===== config.mk =====
export PLATFORM = ihp-sg13g2
export DESIGN_NAME = pipe_hazard_ctrl
export DESIGN_NICKNAME = d
export VERILOG_FILES = /design/src/rtl/pipe_hazard_ctrl.sv
export SDC_FILE = /design/constraint.sdc
export NUM_CORES = 1
export LEC_CHECK = 0
export ABC_AREA = 0
export ABC_CLOCK_PERIOD_IN_PS = 1200
export BUFFER_PORTS_ARGS = -buffer_cell sg13g2_buf_4
export CAP_MARGIN = 15
export CORE_MARGIN = 20
export CORE_UTILIZATION = 49
export DETAILED_ROUTE_END_ITERATION = 12
export PLACE_DENSITY = 0.73
export SYNTH_ARGS = -nofsm -noshare
export SYNTH_HDL_FRONTEND = slang
export SYNTH_SLANG_ARGS = --single-unit
export TNS_END_PERCENT = 100

===== constraint.sdc =====
create_clock -name in_clk -period 1.2 [get_ports in_clk]
set_input_delay 0.12 -clock in_clk [delete_from_list [all_inputs] [get_ports in_clk]]
set_output_delay 0.12 -clock in_clk [all_outputs]
set_load 0.01 [all_outputs]

===== src/rtl/pipe_hazard_ctrl.sv =====
// pipe_hazard_ctrl: ID-stage hazard detection and operand forwarding control.
// Tracks the destination registers of the instructions in EX/MEM/WB in a
// 3-entry scoreboard and decides, in the same cycle, whether the ID
// instruction must stall or which stage each source operand comes from.
// Optional feature macro: PIPE_HAZARD_FORWARD_EN
//   defined   -> full forwarding, only load-use in EX stalls (1 cycle)
//   undefined -> no forwarding, stall until the producer has left WB
module pipe_hazard_ctrl (
  input  logic        in_clk,
  input  logic        in_rst,
  input  logic        in_id_valid,
  input  logic [4:0]  in_id_rs_addr,
  input  logic        in_id_rs_used,
  input  logic [4:0]  in_id_rt_addr,
  input  logic        in_id_rt_used,
  input  logic [4:0]  in_id_rd_waddr,
  input  logic        in_id_rd_wena,
  input  logic        in_id_load,
  input  logic        in_flush,
  output logic        out_stall,
  output logic        out_pc_hold,
  output logic        out_ifid_hold,
  output logic [1:0]  out_fwd_a_sel,
  output logic [1:0]  out_fwd_b_sel,
  output logic [15:0] out_stall_cnt
);

  typedef struct packed {
    logic       vld;
    logic [4:0] waddr;
    logic       load;
  } sb_ent_t;

  localparam logic [1:0] SEL_RF  = 2'b00;
  localparam logic [1:0] SEL_EX  = 2'b01;
  localparam logic [1:0] SEL_MEM = 2'b10;
  localparam logic [1:0] SEL_WB  = 2'b11;

  sb_ent_t     ex_q, ex_d, mem_q, mem_d, wb_q, wb_d;
  logic [15:0] stall_cnt_q, stall_cnt_d;

  logic       rs_chk, rt_chk;
  logic       rs_ex, rs_mem, rs_wb, rt_ex, rt_mem, rt_wb;
  logic       stall;
  logic [1:0] fwd_a, fwd_b;

  // $0 is hardwired zero, so a write to it never produces a dependency.
  function automatic logic sb_hit(input sb_ent_t e, input logic [4:0] a);
    return e.vld && (e.waddr != 5'd0) && (e.waddr == a);
  endfunction

  // Hazard detection and forwarding select from current inputs and scoreboard.
  always_comb begin
    rs_chk = in_id_valid & ~in_flush & in_id_rs_used;
    rt_chk = in_id_valid & ~in_flush & in_id_rt_used;
    rs_ex  = rs_chk & sb_hit(ex_q,  in_id_rs_addr);
    rs_mem = rs_chk & sb_hit(mem_q, in_id_rs_addr);
    rs_wb  = rs_chk & sb_hit(wb_q,  in_id_rs_addr);
    rt_ex  = rt_chk & sb_hit(ex_q,  in_id_rt_addr);
    rt_mem = rt_chk & sb_hit(mem_q, in_id_rt_addr);
    rt_wb  = rt_chk & sb_hit(wb_q,  in_id_rt_addr);
    fwd_a  = SEL_RF;
    fwd_b  = SEL_RF;
`ifdef PIPE_HAZARD_FORWARD_EN
    // Load data is not available until MEM, so only a load in EX stalls.
    stall = (rs_ex | rt_ex) & ex_q.load;
    if (!stall) begin
      // Youngest producer wins: it holds the most recent value.
      if      (rs_ex)  fwd_a = SEL_EX;
      else if (rs_mem) fwd_a = SEL_MEM;
      else if (rs_wb)  fwd_a = SEL_WB;
      if      (rt_ex)  fwd_b = SEL_EX;
      else if (rt_mem) fwd_b = SEL_MEM;
      else if (rt_wb)  fwd_b = SEL_WB;
    end
`else
    // Without bypass paths the operand must wait until the producer retires.
    stall = rs_ex | rs_mem | rs_wb | rt_ex | rt_mem | rt_wb;
`endif
  end

  // Scoreboard shift and saturating stall counter next-state.
  always_comb begin
    ex_d = '0;
    if (!stall) begin
      ex_d.vld   = in_id_valid & in_id_rd_wena & ~in_flush;
      ex_d.waddr = in_id_rd_waddr;
      ex_d.load  = in_id_load;
    end
    mem_d       = ex_q;
    wb_d        = mem_q;
    stall_cnt_d = stall_cnt_q;
    if (stall && (stall_cnt_q != 16'hFFFF)) stall_cnt_d = stall_cnt_q + 16'd1;
  end

  // State registers; reset clears the scoreboard so any stall drops at once.
  always_ff @(posedge in_clk or posedge in_rst) begin
    if (in_rst) begin
      ex_q        <= '0;
      mem_q       <= '0;
      wb_q        <= '0;
      stall_cnt_q <= 16'd0;
    end else begin
      ex_q        <= ex_d;
      mem_q       <= mem_d;
      wb_q        <= wb_d;
      stall_cnt_q <= stall_cnt_d;
    end
  end

  assign out_stall     = stall;
  assign out_pc_hold   = stall;
  assign out_ifid_hold = stall;
  assign out_fwd_a_sel = fwd_a;
  assign out_fwd_b_sel = fwd_b;
  assign out_stall_cnt = stall_cnt_q;

endmodule


### Word-level counts from Yosys, hierarchy flattened

Cells that the tools add are included.

| word-level totals | value |
|---|---|
| register bits after elaboration | 34 |
| input bits | 23 |
| output and inout bits | 23 |
| word-level logic and storage cells | 46 |

| operators by class | value |
|---|---|
| add/sub/neg operators | 1 |
| equality and inequality tests | 7 |
| muxes and demuxes | 1 |
| bitwise gates (word level) | 17 |
| reduce and logical (&&, ||, !) cells | 13 |

Operator list:

| cell | number |
|---|---|
| $eq A5 B5 Y1 | 6 |
| $add A16 B1 Y16 const B | 1 |
| $ne A16 B16 Y1 const B | 1 |
| $reduce_bool A5 Y1 | 3 |
| $and A1 B1 Y1 | 11 |
| $logic_and A1 B1 Y1 | 10 |
| $mux W7 | 1 |
| $or A1 B1 Y1 | 5 |
| $not A1 Y1 | 1 |

### Longest topological paths before layout

Gate-level depths: netlist (run 1).

| depth | value |
|---|---|
| depth after elaboration | 10 |
| gate-level depth with buffers | 7 |
| depth with buffers taken out | 6 |

### Worst setup path before layout (run 1)

Ideal clock, no wire load.

| path | value |
|---|---|
| kind | register to register |
| start point | reg stall_cnt_q[2], in the netlist out_stall_cnt[2] |
| end point | reg stall_cnt_q[14], in the netlist out_stall_cnt[14] |
| setup time | 0.122 ns |
| data arrival time | 1.130 ns |
| data required time | 1.078 ns |
| slack | -0.052 ns |
| stages on the path, launching flop included | 8 |
| buffers on the path | 1 |
| clock period less this slack | 1.252 ns |
| path through | dfrbpq_1 and4_2 and4_1 buf_4 and4_1 nand2_1 a21oi_2 mux2_1 |

| between the ends | value |
|---|---|
| longest elaborated chain between the ends | 2 |
| elaborated cells on any way between the ends | 3 |
| classes of those cells | 1 x add/sub; 1 x eq/ne; 1 x reduce/logical |

Ends and longest elaborated chain:

| what | RTL line | source |
|---|---|---|
| start: declaration | 40 | `logic [15:0] stall_cnt_q, stall_cnt_d;` |
| start signal: assignment | 107 | `stall_cnt_q <= stall_cnt_d;` |
| parallel branches: the longest is 2 deep, another holds $add A16 B1 Y16 | -- |  |

Several ways; the timed one is not identified.
A chain may end at the register's enable or synchronous reset.

### Worst setup path in the final report (run 1)

| path | value |
|---|---|
| start point | reg wb_q[5] (netlist name) |
| end point | reg stall_cnt_q[15], in the netlist out_stall_cnt[15] |

| between the ends | value |
|---|---|
| longest elaborated chain between the ends | 9 |
| elaborated cells on any way between the ends | 13 |
| classes of those cells | 2 x eq/ne; 6 x bitwise; 5 x reduce/logical |

Ends and longest elaborated chain:

| what | RTL line | source |
|---|---|---|
| start: declaration | 39 | `sb_ent_t ex_q, ex_d, mem_q, mem_d, wb_q, wb_d;` |
| start signal: assignment | 106 | `wb_q <= wb_d;` |
| $reduce_bool A5 Y1 | 49 | `return e.vld && (e.waddr != 5'd0) && (e.waddr == a);` |
| $logic_and A1 B1 Y1 (2 in a row) | 49 |  |
| $and A1 B1 Y1 | 58 | `rs_wb = rs_chk & sb_hit(wb_q, in_id_rs_addr);` |
| $or A1 B1 Y1 (3 in a row) | 78 | `stall = rs_ex \| rs_mem \| rs_wb \| rt_ex \| rt_mem \| rt_wb;` |
| $or A1 B1 Y1 * | 78 |  |
| $logic_and A1 B1 Y1 * | 93 | `if (stall && (stall_cnt_q != 16'hFFFF)) stall_cnt_d = stall_cnt_q + 16'd1;` |

Every way passes the cells marked *; elsewhere a longest branch is shown, timed or not.

==> impl_summary.md, run 1 <==
Run status
The flow ran to the end, but the final reports show violations. The final reports fail on negative setup slack.

Hold path
Counting instances, the worst hold path has a depth of 2. The worst hold path terminates at ex_q[2]. The worst hold path begins at in_id_rd_waddr[1]. The classification of the worst-slack hold path is primary input to register.

Routing
After detailed routing, the Metal3 layer carries 2812 µm of wire. The post-route Metal2 wirelength is 3520 µm. The aggregate routed wire length is 6483 µm. In the routed design, unresolved DRC markers number 0. The first TritonRoute pass finished after 4 iterations.

In this run the remaining antenna-violating nets after routing total 0. The number of design-rule violations left by the first detailed-router iteration is 63. After detailed routing, the Metal4 layer carries 149 µm of wire. After detailed routing, the number of vias per cell comes to 5.478.

After detailed routing, the average wire length per cell comes to 24.19 µm. The final route contains 1468 vias.

Setup path
The startpoint of the worst-slack reg-to-reg timing path is wb_q[5]. The sort of element at the end of the critical path is a register. The slowest cell on the critical path is sg13g2_dfrbpq_2. The largest fanout on the critical path is 4.

The startpoint class of the critical path is a register. The worst register-to-register path has a setup slack of -0.24 ns. The reg-to-reg endpoint is out_stall_cnt[15]. The delay of the slowest critical-path stage is 0.20 ns. The type of the worst setup path is register to register.

In this design, the critical path's most frequently occurring cell is sg13g2_buf_1. Traced cell by cell, the critical path runs through or2_1 > a221oi_1 > a22oi_1 > a21o_1 > a21o_2 > buf_1 > buf_8 > buf_1 > o21ai_1. Data on the critical path is required at its endpoint by 1.29 ns. The worst register-to-register path has a depth of 9. STA puts the critical path data arrival time at 1.52 ns.

Die
The die area is 14900 µm². The number of placed I/O pins is 46. The die is 122.0 µm wide.

The placeable core region is 6169 µm². The standard-cell row count is 20. The effective utilization at floorplan is 53.47%. The design received a total of 0 well taps at floorplan.

In this run the vertical extent of the chip is 122.0 µm.

CTS
The total clock sinks is 34. The H-tree was split into 3 levels. The number of buffers between clock root and the deepest sink is 2. After clock tree synthesis, the clock-pin slew on the worst setup and hold paths is 0.04 ns. The clock latency of the later-clocked register in the worst-skew pair is 0.22 ns. The tree is rooted in a sg13g2_buf_4. TritonCTS built the clock tree. After clock tree synthesis, the flow added hold-fix buffers numbering 0. Buffers inserted during clock tree synthesis total 9.

Timing
The ratio of final minimum period to clock period is 119.8%. At the pin with the least slew margin, the transition time is 0.2197 ns. The smallest clock period supported by the final layout is computed as 1.438 ns. After layout, the worst setup slack is -0.2375 ns.

The count of final hold-check violations was 0. Timing would allow up to 695.6 MHz. The final-report max-slew violation count is 0. Setup repair after global routing could not meet its margin everywhere. On the final layout, the worst hold slack is 0.04721 ns. The worst setup skew after layout is 0.004440 ns. The setup violation total in the final timing report is 24. The number of max-fanout violations in the final report came to 0.

The headroom to the max-slew limit is 91.24%.

Finish
The multi-input gate area in the final layout is 1471 µm². The share of post-route cells with drive strength above 1 is 30.60%. From synthesis to final layout, the design area changed by 33.06%.

Summing all flip-flop and latch instances after layout gives 1691 µm². The repair_antennas step left the layout with diodes totalling 0. For this run, the post-layout net count is 287. The count of filler cells inserted in the layout is 286.

Run
The max-capacitance violation count is 0.

Yosys
In the post-synthesis netlist, the biggest area contributors are sg13g2_dfrbpq_1, sg13g2_xnor2_1, sg13g2_and2_1. The fraction of the yosys area taken by sequential cells is 50.50%. Averaged over all synthesized cells, the footprint is 18.85 µm².

The cell area after technology mapping is 3299 µm². The register bit count reported by yosys is 34. The area share of the leading cell type in the synthesized netlist is 50.50%. The cell count after synthesis came out at 175.

For this run, the number of Yosys warnings is 1. sg13g2_dfrbpq_1 takes more of the synthesized area than any other cell. After synthesis, the netlist uses 30 different library cells.

Placement
The worst setup slack before clock tree synthesis is -0.1154 ns. The HPWL reported at the end of detailed placement is 5135 µm. The count of buffers inserted at the top-level ports is 40. Routability-driven placement finished with a final weighted congestion of 0.5064.

Global routing
The number of global-route vias before repair came to 1621. The first-pass GRT wire length is 10140 µm. Entering global routing, the biggest net connects 9 pins. The number of antenna violations at the first check in global routing is 0. For this run the aggregate overflow at the end of global routing stands at 0. The combined global-route utilization of all metal layers is 6.469%.

Power
Summed over all cells, the static leakage comes to 144.2 nW. The power density over the cells is 526.9 nW/µm². VDD sags by at most 0.003790 V.
==> repair_timing <==
action                                  4_1_cts  5_1_grt
endpoints found under the setup margin       25       25
pin swaps                                    42        7
resized for setup                            16        5
setup buffers                                29        2
hold endpoints to repair                      0        0
==> cells by family (layout without fill, tap and decap cells) <==
| group | after synthesis | after routing | synth area share (%) |
|---|---|---|---|
| buffers and inverters | 18 | 108 | 4.676 |
| xor gates and xnor gates | 39 | 39 | 17.16 |
| other | 1 | 4 | 0.2200 |
| and+or+nand+nor | 53 | 53 | 17.27 |
| AOI/OAI and AO/OA | 29 | 29 | 9.624 |
| DFF | 34 | 34 | 50.50 |
| muxes | 1 | 1 | 0.5501 |
==> worst max-delay path: cells and delay by family (launching register included) <==
| kind | cells | cell delay (ns) |
|---|---|---|
| AOI/OAI and AO/OA | 5 | 0.76 |
| DFF | 1 | 0.20 |
| buffers and inverters | 3 | 0.24 |
| and+or+nand+nor | 1 | 0.11 |
==> final cells by class <==
type                    instances  share of cell area (%)
inverters                       9                   1.240
clock inverters                 6                  0.7441
flip-flops and latches         34                   38.53
repair buffers                 84                   22.32
tie cells                       4                  0.6614
clock buffers                   9                   2.976
multi-input cells             122                   33.53
==> through the flow <==
| stage | total power, mW | utilization [%] | area [µm²] | TNS (ns) | std cells |
|---|---|---|---|---|---|
| floorplan | 1.671 | - | 3337 | 0 | 178 |
| global placement | 1.749 | 66.32 | 4091 | -0.9583 | 245 |
| detailed placement | 1.759 | 66.32 | 4091 | -1.936 | 245 |
| CTS | 2.324 | 70.71 | 4362 | -3.437 | 267 |
| global route | 2.379 | 71.15 | 4389 | -5.588 | 268 |
| finish | 2.313 | 71.15 | 4389 | -3.800 | 268 |
==> cells in the final DEF, fill, tap and decap left out, types with 3 or more instances in the layout <==
cell and instances:
sg13g2_buf_1 35, sg13g2_buf_2 4, sg13g2_dfrbpq_2 14, sg13g2_o21ai_1 16
sg13g2_tielo 4, sg13g2_buf_8 4, sg13g2_and2_1 16, sg13g2_xor2_1 10
sg13g2_or2_1 4, sg13g2_nand2_1 7, sg13g2_dfrbpq_1 20, sg13g2_a221oi_1 4
sg13g2_a21oi_2 3, sg13g2_buf_4 50, sg13g2_inv_1 14, sg13g2_xnor2_1 29
sg13g2_nand4_1 4, sg13g2_and4_1 8
==> per-layer routing <==
metal / GRT usage [%] / up-vias / share of wire [%]
Metal5: 0 / - / 0
Metal4: 0.3237 / 0 / 2.3
Metal3: 9.871 / 20 / 43
Metal2: 16.51 / 642 / 54
Metal1: - / 806 / -
==> power by group <==
part / total (mW) / internal, mW / switching [mW]
Sequential: 1.58 / 1.56 / 0.0218
Clock: 0.557 / 0.289 / 0.268
Combinational: 0.176 / 0.0975 / 0.0784
Total: 2.31 / 1.94 / 0.368
==> registers in the layout, summed over array words and instances, names as in the netlist <==
register / flops
out_stall_cnt: 16
wb_q: 6
mem_q: 6
ex_q: 6
==> worst max path at each step <==
stage | start | to | slack (ns) | depth (start not counted)
2_1_floorplan | out_stall_cnt[2] | out_stall_cnt[14] | 0.005 | 7
3_3_place_gp | wb_q[5] | out_pc_hold | -0.06 | 7
3_5_place_dp | mem_q[2] | out_stall_cnt[10] | -0.12 | 7
4_1_cts | mem_q[2] | out_stall | -0.22 | 7
5_1_grt | mem_q[5] | out_stall | -0.30 | 7
6_report | wb_q[5] | out_stall_cnt[15] | -0.24 | 9
==> Yosys cell counts, drive strengths merged <==
master and number:
dfrbpq 34, xnor2 29, and2 16, o21ai 16, and4 10, xor2 10
buf 9, inv 9, nand2 7, a21oi 4, a221oi 4, nand4 4
or2 4, a21o 3, nor4 3, a22oi 2, and3 2, nor2 2
nor3 2, mux2 1, nand2b 1, nor2b 1, or3 1, tielo 1
(Power assumes the default switching activity.)
==> inputs of run 2 (changes only) <==
--- a/config.mk
+++ b/config.mk
@@ -7,12 +7,13 @@
 export LEC_CHECK = 0
 export ABC_AREA = 0
 export ABC_CLOCK_PERIOD_IN_PS = 1200
-export BUFFER_PORTS_ARGS = -buffer_cell sg13g2_buf_4
 export CAP_MARGIN = 15
 export CORE_MARGIN = 20
-export CORE_UTILIZATION = 49
+export CORE_UTILIZATION = 56
 export DETAILED_ROUTE_END_ITERATION = 12
+export DONT_BUFFER_PORTS = 1
 export PLACE_DENSITY = 0.73
+export SLEW_MARGIN = 20
 export SYNTH_ARGS = -nofsm -noshare
 export SYNTH_HDL_FRONTEND = slang
 export SYNTH_SLANG_ARGS = --single-unit
==> impl_summary.md, run 2 (synthesis results as in run 1) <==
Setup path
The arrival time at the worst endpoint came to 1.20 ns (-0.32 ns). The worst path required time is 1.08 ns (-0.21 ns). The largest fanout on the critical path came to 4 (unchanged). STA classifies the critical path endpoint as a primary output.

The worst setup path is launched from a register. The critical path is of the register to primary output type.

CTS
The clock latency of the later-clocked register in the worst-skew pair came to 0.22 ns (about the same). The total CTS buffers is 9 (unchanged). The cell sitting at the root of the clock tree is a sg13g2_buf_4.

The number of buffers between clock root and the deepest sink is 2 (unchanged). TritonCTS built the clock tree. The total clock sinks is 34 (unchanged). The clock-pin slew on the worst setup and hold paths is 0.04 ns (about the same).

The CTS H-tree depth came to 3 (unchanged).

Placement
The last weighted congestion value of the routability-driven placer is 0.5219 (+3.1%). The HPWL reported at the end of detailed placement is 4824 µm (-6.1%). The count of buffers inserted at the top-level ports is 0 (-100%). The total placed instance area is 3513 µm² (-14%). The worst setup slack before clock tree synthesis is -0.06398 ns (+0.05142 ns).

Timing
Setup repair after global routing could not meet its margin everywhere. The final-report max-slew violation count is 0 (unchanged). The worst setup skew after layout is 0.007233 ns (+0.002793 ns).

The number of max-fanout violations in the final report came to 0 (unchanged). The final worst setup slack is -0.1212 ns (+0.1163 ns). The actual transition at the worst max-transition pin came to 0.2084 ns (-0.01132 ns).

The headroom to the max-slew limit is 91.69% (+0.45 points). The setup violation total in the final timing report is 24 (unchanged). The ratio of final minimum period to clock period is 110.1% (-9.7 points). The hold slack came to 0.05761 ns (+0.01040 ns). The final sum of negative setup slack came to -1.968 ns (+1.832 ns). The count of final hold-check violations was 0 (unchanged). The achievable frequency is 756.9 MHz (+8.8%). The clock period minus final worst setup slack came to 1.321 ns (-0.1163 ns).

Finish
The top cell types in the final layout, fill and taps aside, are sg13g2_buf_1, sg13g2_xnor2_1, sg13g2_dfrbpq_1, sg13g2_and2_1, sg13g2_o21ai_1. The number of antenna cells inserted came to 0 (unchanged). The final non-filler cell area is 3870 µm² (-12%). The layout overhead on the synthesized area is 17.33%. The share of post-route cells with drive strength above 1 is 18.26% (-12 points). The leading cell type in the layout, fill and taps excluded is sg13g2_buf_1. The flip-flop count of the largest register after layout came to 16 (unchanged). The post-layout net count is 249 (-13%).

Power
The share of power burned in registers is 69.8% (+1.5 points). The switching portion of total power is 15.40% (-0.52 points). The leakage power of the design is 124.8 nW (-13%).

The power density over the cells is 584.6 nW/µm² (+11%). The overall power is 2.262 mW (-2.2%). The clock network fraction of total power is 24.6% (+0.5 points). The net switching power of the design came to 0.3484 mW (-5.3%). The combinational share of power is 5.6% (-2.0 points). The internal cell power is 1.914 mW (-1.6%). The maximum VDD drop is 0.005418 V (+43%).

Routing
The count of antenna-violating nets left after detailed routing is 0 (unchanged). The ratio of routed vias to standard cells was 6.122 (+12%). The detailed-route wire length per cell came to 26.44 µm (+9.3%). The number of design-rule violations left by the first detailed-router iteration is 49 (-22%). The via count came to 1408 (-4.1%). The number of iterations in the first detailed-routing pass was 4 (unchanged).

The aggregate routed wire length is 6082 µm (-6.2%). The count of unresolved DRC violations after routing is 0 (unchanged).

Global routing
The first-pass GRT wire length is 9712 µm (-4.3%). The number of antenna violations at the first check in global routing came to 0 (unchanged). The maximum number of pins on one net before global-route repair is 9 (unchanged). The overflow left after global routing is 0 (unchanged). The combined global-route utilization of all metal layers is 6.450% (-0.018 points).

The number of global-route vias before repair is 1459 (-10%).

Die
The die area is 13630 µm² (-8.5%). The die boundary height came to 116.8 µm (-4.3%). The standard-cell row count is 19 (-5.0%). The number of placed I/O pins is 46 (unchanged).

The floorplan die width is 116.8 µm (-4.3%). The placeable core region is 5481 µm² (-11%). The number of tap instances came to 0 (unchanged).

The effective utilization at floorplan came to 60.18% (+6.7 points).

Run
The max-capacitance violation count is 0 (unchanged).

Hold path
The worst hold path belongs to the class primary input to register.

Run status
The final reports fail on negative setup slack. The flow ran to the end, but the final reports show violations.
[run 2: cell types whose count changed in the layout (fill, tap and decap cells not counted), sizes merged]
cell and delta:
buf -44, dlygate4sd3 +6
[run 2: path summary, 6_finish.rpt]
check | start | cells past startpoint | to | slack [ns]
max | mem_q[3] | 6 | out_pc_hold | -0.12
min | in_flush | 2 | ex_q[6] | 0.06
max reg2reg | mem_q[3] | 8 | ex_q[2] | -0.11
min reg2reg | ex_q[6] | 0 | mem_q[6] | 0.21
max in group asynchronous | in_rst | 3 | out_stall_cnt[2] | 0.70
min in group asynchronous | in_rst | 1 | out_stall_cnt[15] | 0.18
[run 2: area by class of cell]
type	instances	area (µm²)
inverters	9	54.43
fillers	252	1611
repair buffers	46	460.9
flip-flops and latches	34	1687
clock buffers	9	130.6
clock inverters	6	32.66
multi-input cells	122	1475
tie cells	4	29.03
[run 2: stage by stage]
step	instances	utilization, %
after detailed placement	204	64.08
after global placement	204	64.08
after global routing	230	70.61
after floorplan	178	-
after CTS	229	70.41
final	230	70.61
[run 2: worst max-delay path, cell delays in order (launching register included)]
cell and delay (ns):
sg13g2_dfrbpq_2 0.21, sg13g2_nor4_2 0.16, sg13g2_a221oi_1 0.12, sg13g2_a22oi_1 0.15, sg13g2_a21o_1 0.16, sg13g2_a21o_2 0.14
sg13g2_inv_4 0.05
[run 2: power by group through the flow]
| stage | combinational [mW] | clock (mW) | sequential [mW] |
|---|---|---|---|
| after detailed placement | 0.112 | 0 | 1.59 |
| final | 0.126 | 0.558 | 1.58 |
| after CTS | 0.125 | 0.572 | 1.58 |
| after global routing | 0.139 | 0.614 | 1.58 |
| after floorplan | 0.0842 | 0 | 1.59 |
| after global placement | 0.107 | 0 | 1.59 |
[run 2: layer usage]
metal   wire length (µm)  up-vias  GRT usage, %
Metal1                 -      731             -
Metal2              3222      639         16.56
Metal3              2654       38         9.987
Metal4               205        0        0.1033
Metal5                 0        -             0
[run 2: repair_timing]
item / CTS / global route
resized for setup: 14 / 2
setup endpoints to repair: 25 / 25
setup buffers: 6 / 1
pin swaps: 22 / 15
hold buffers: 6 / 0
hold endpoints to repair: 6 / 0
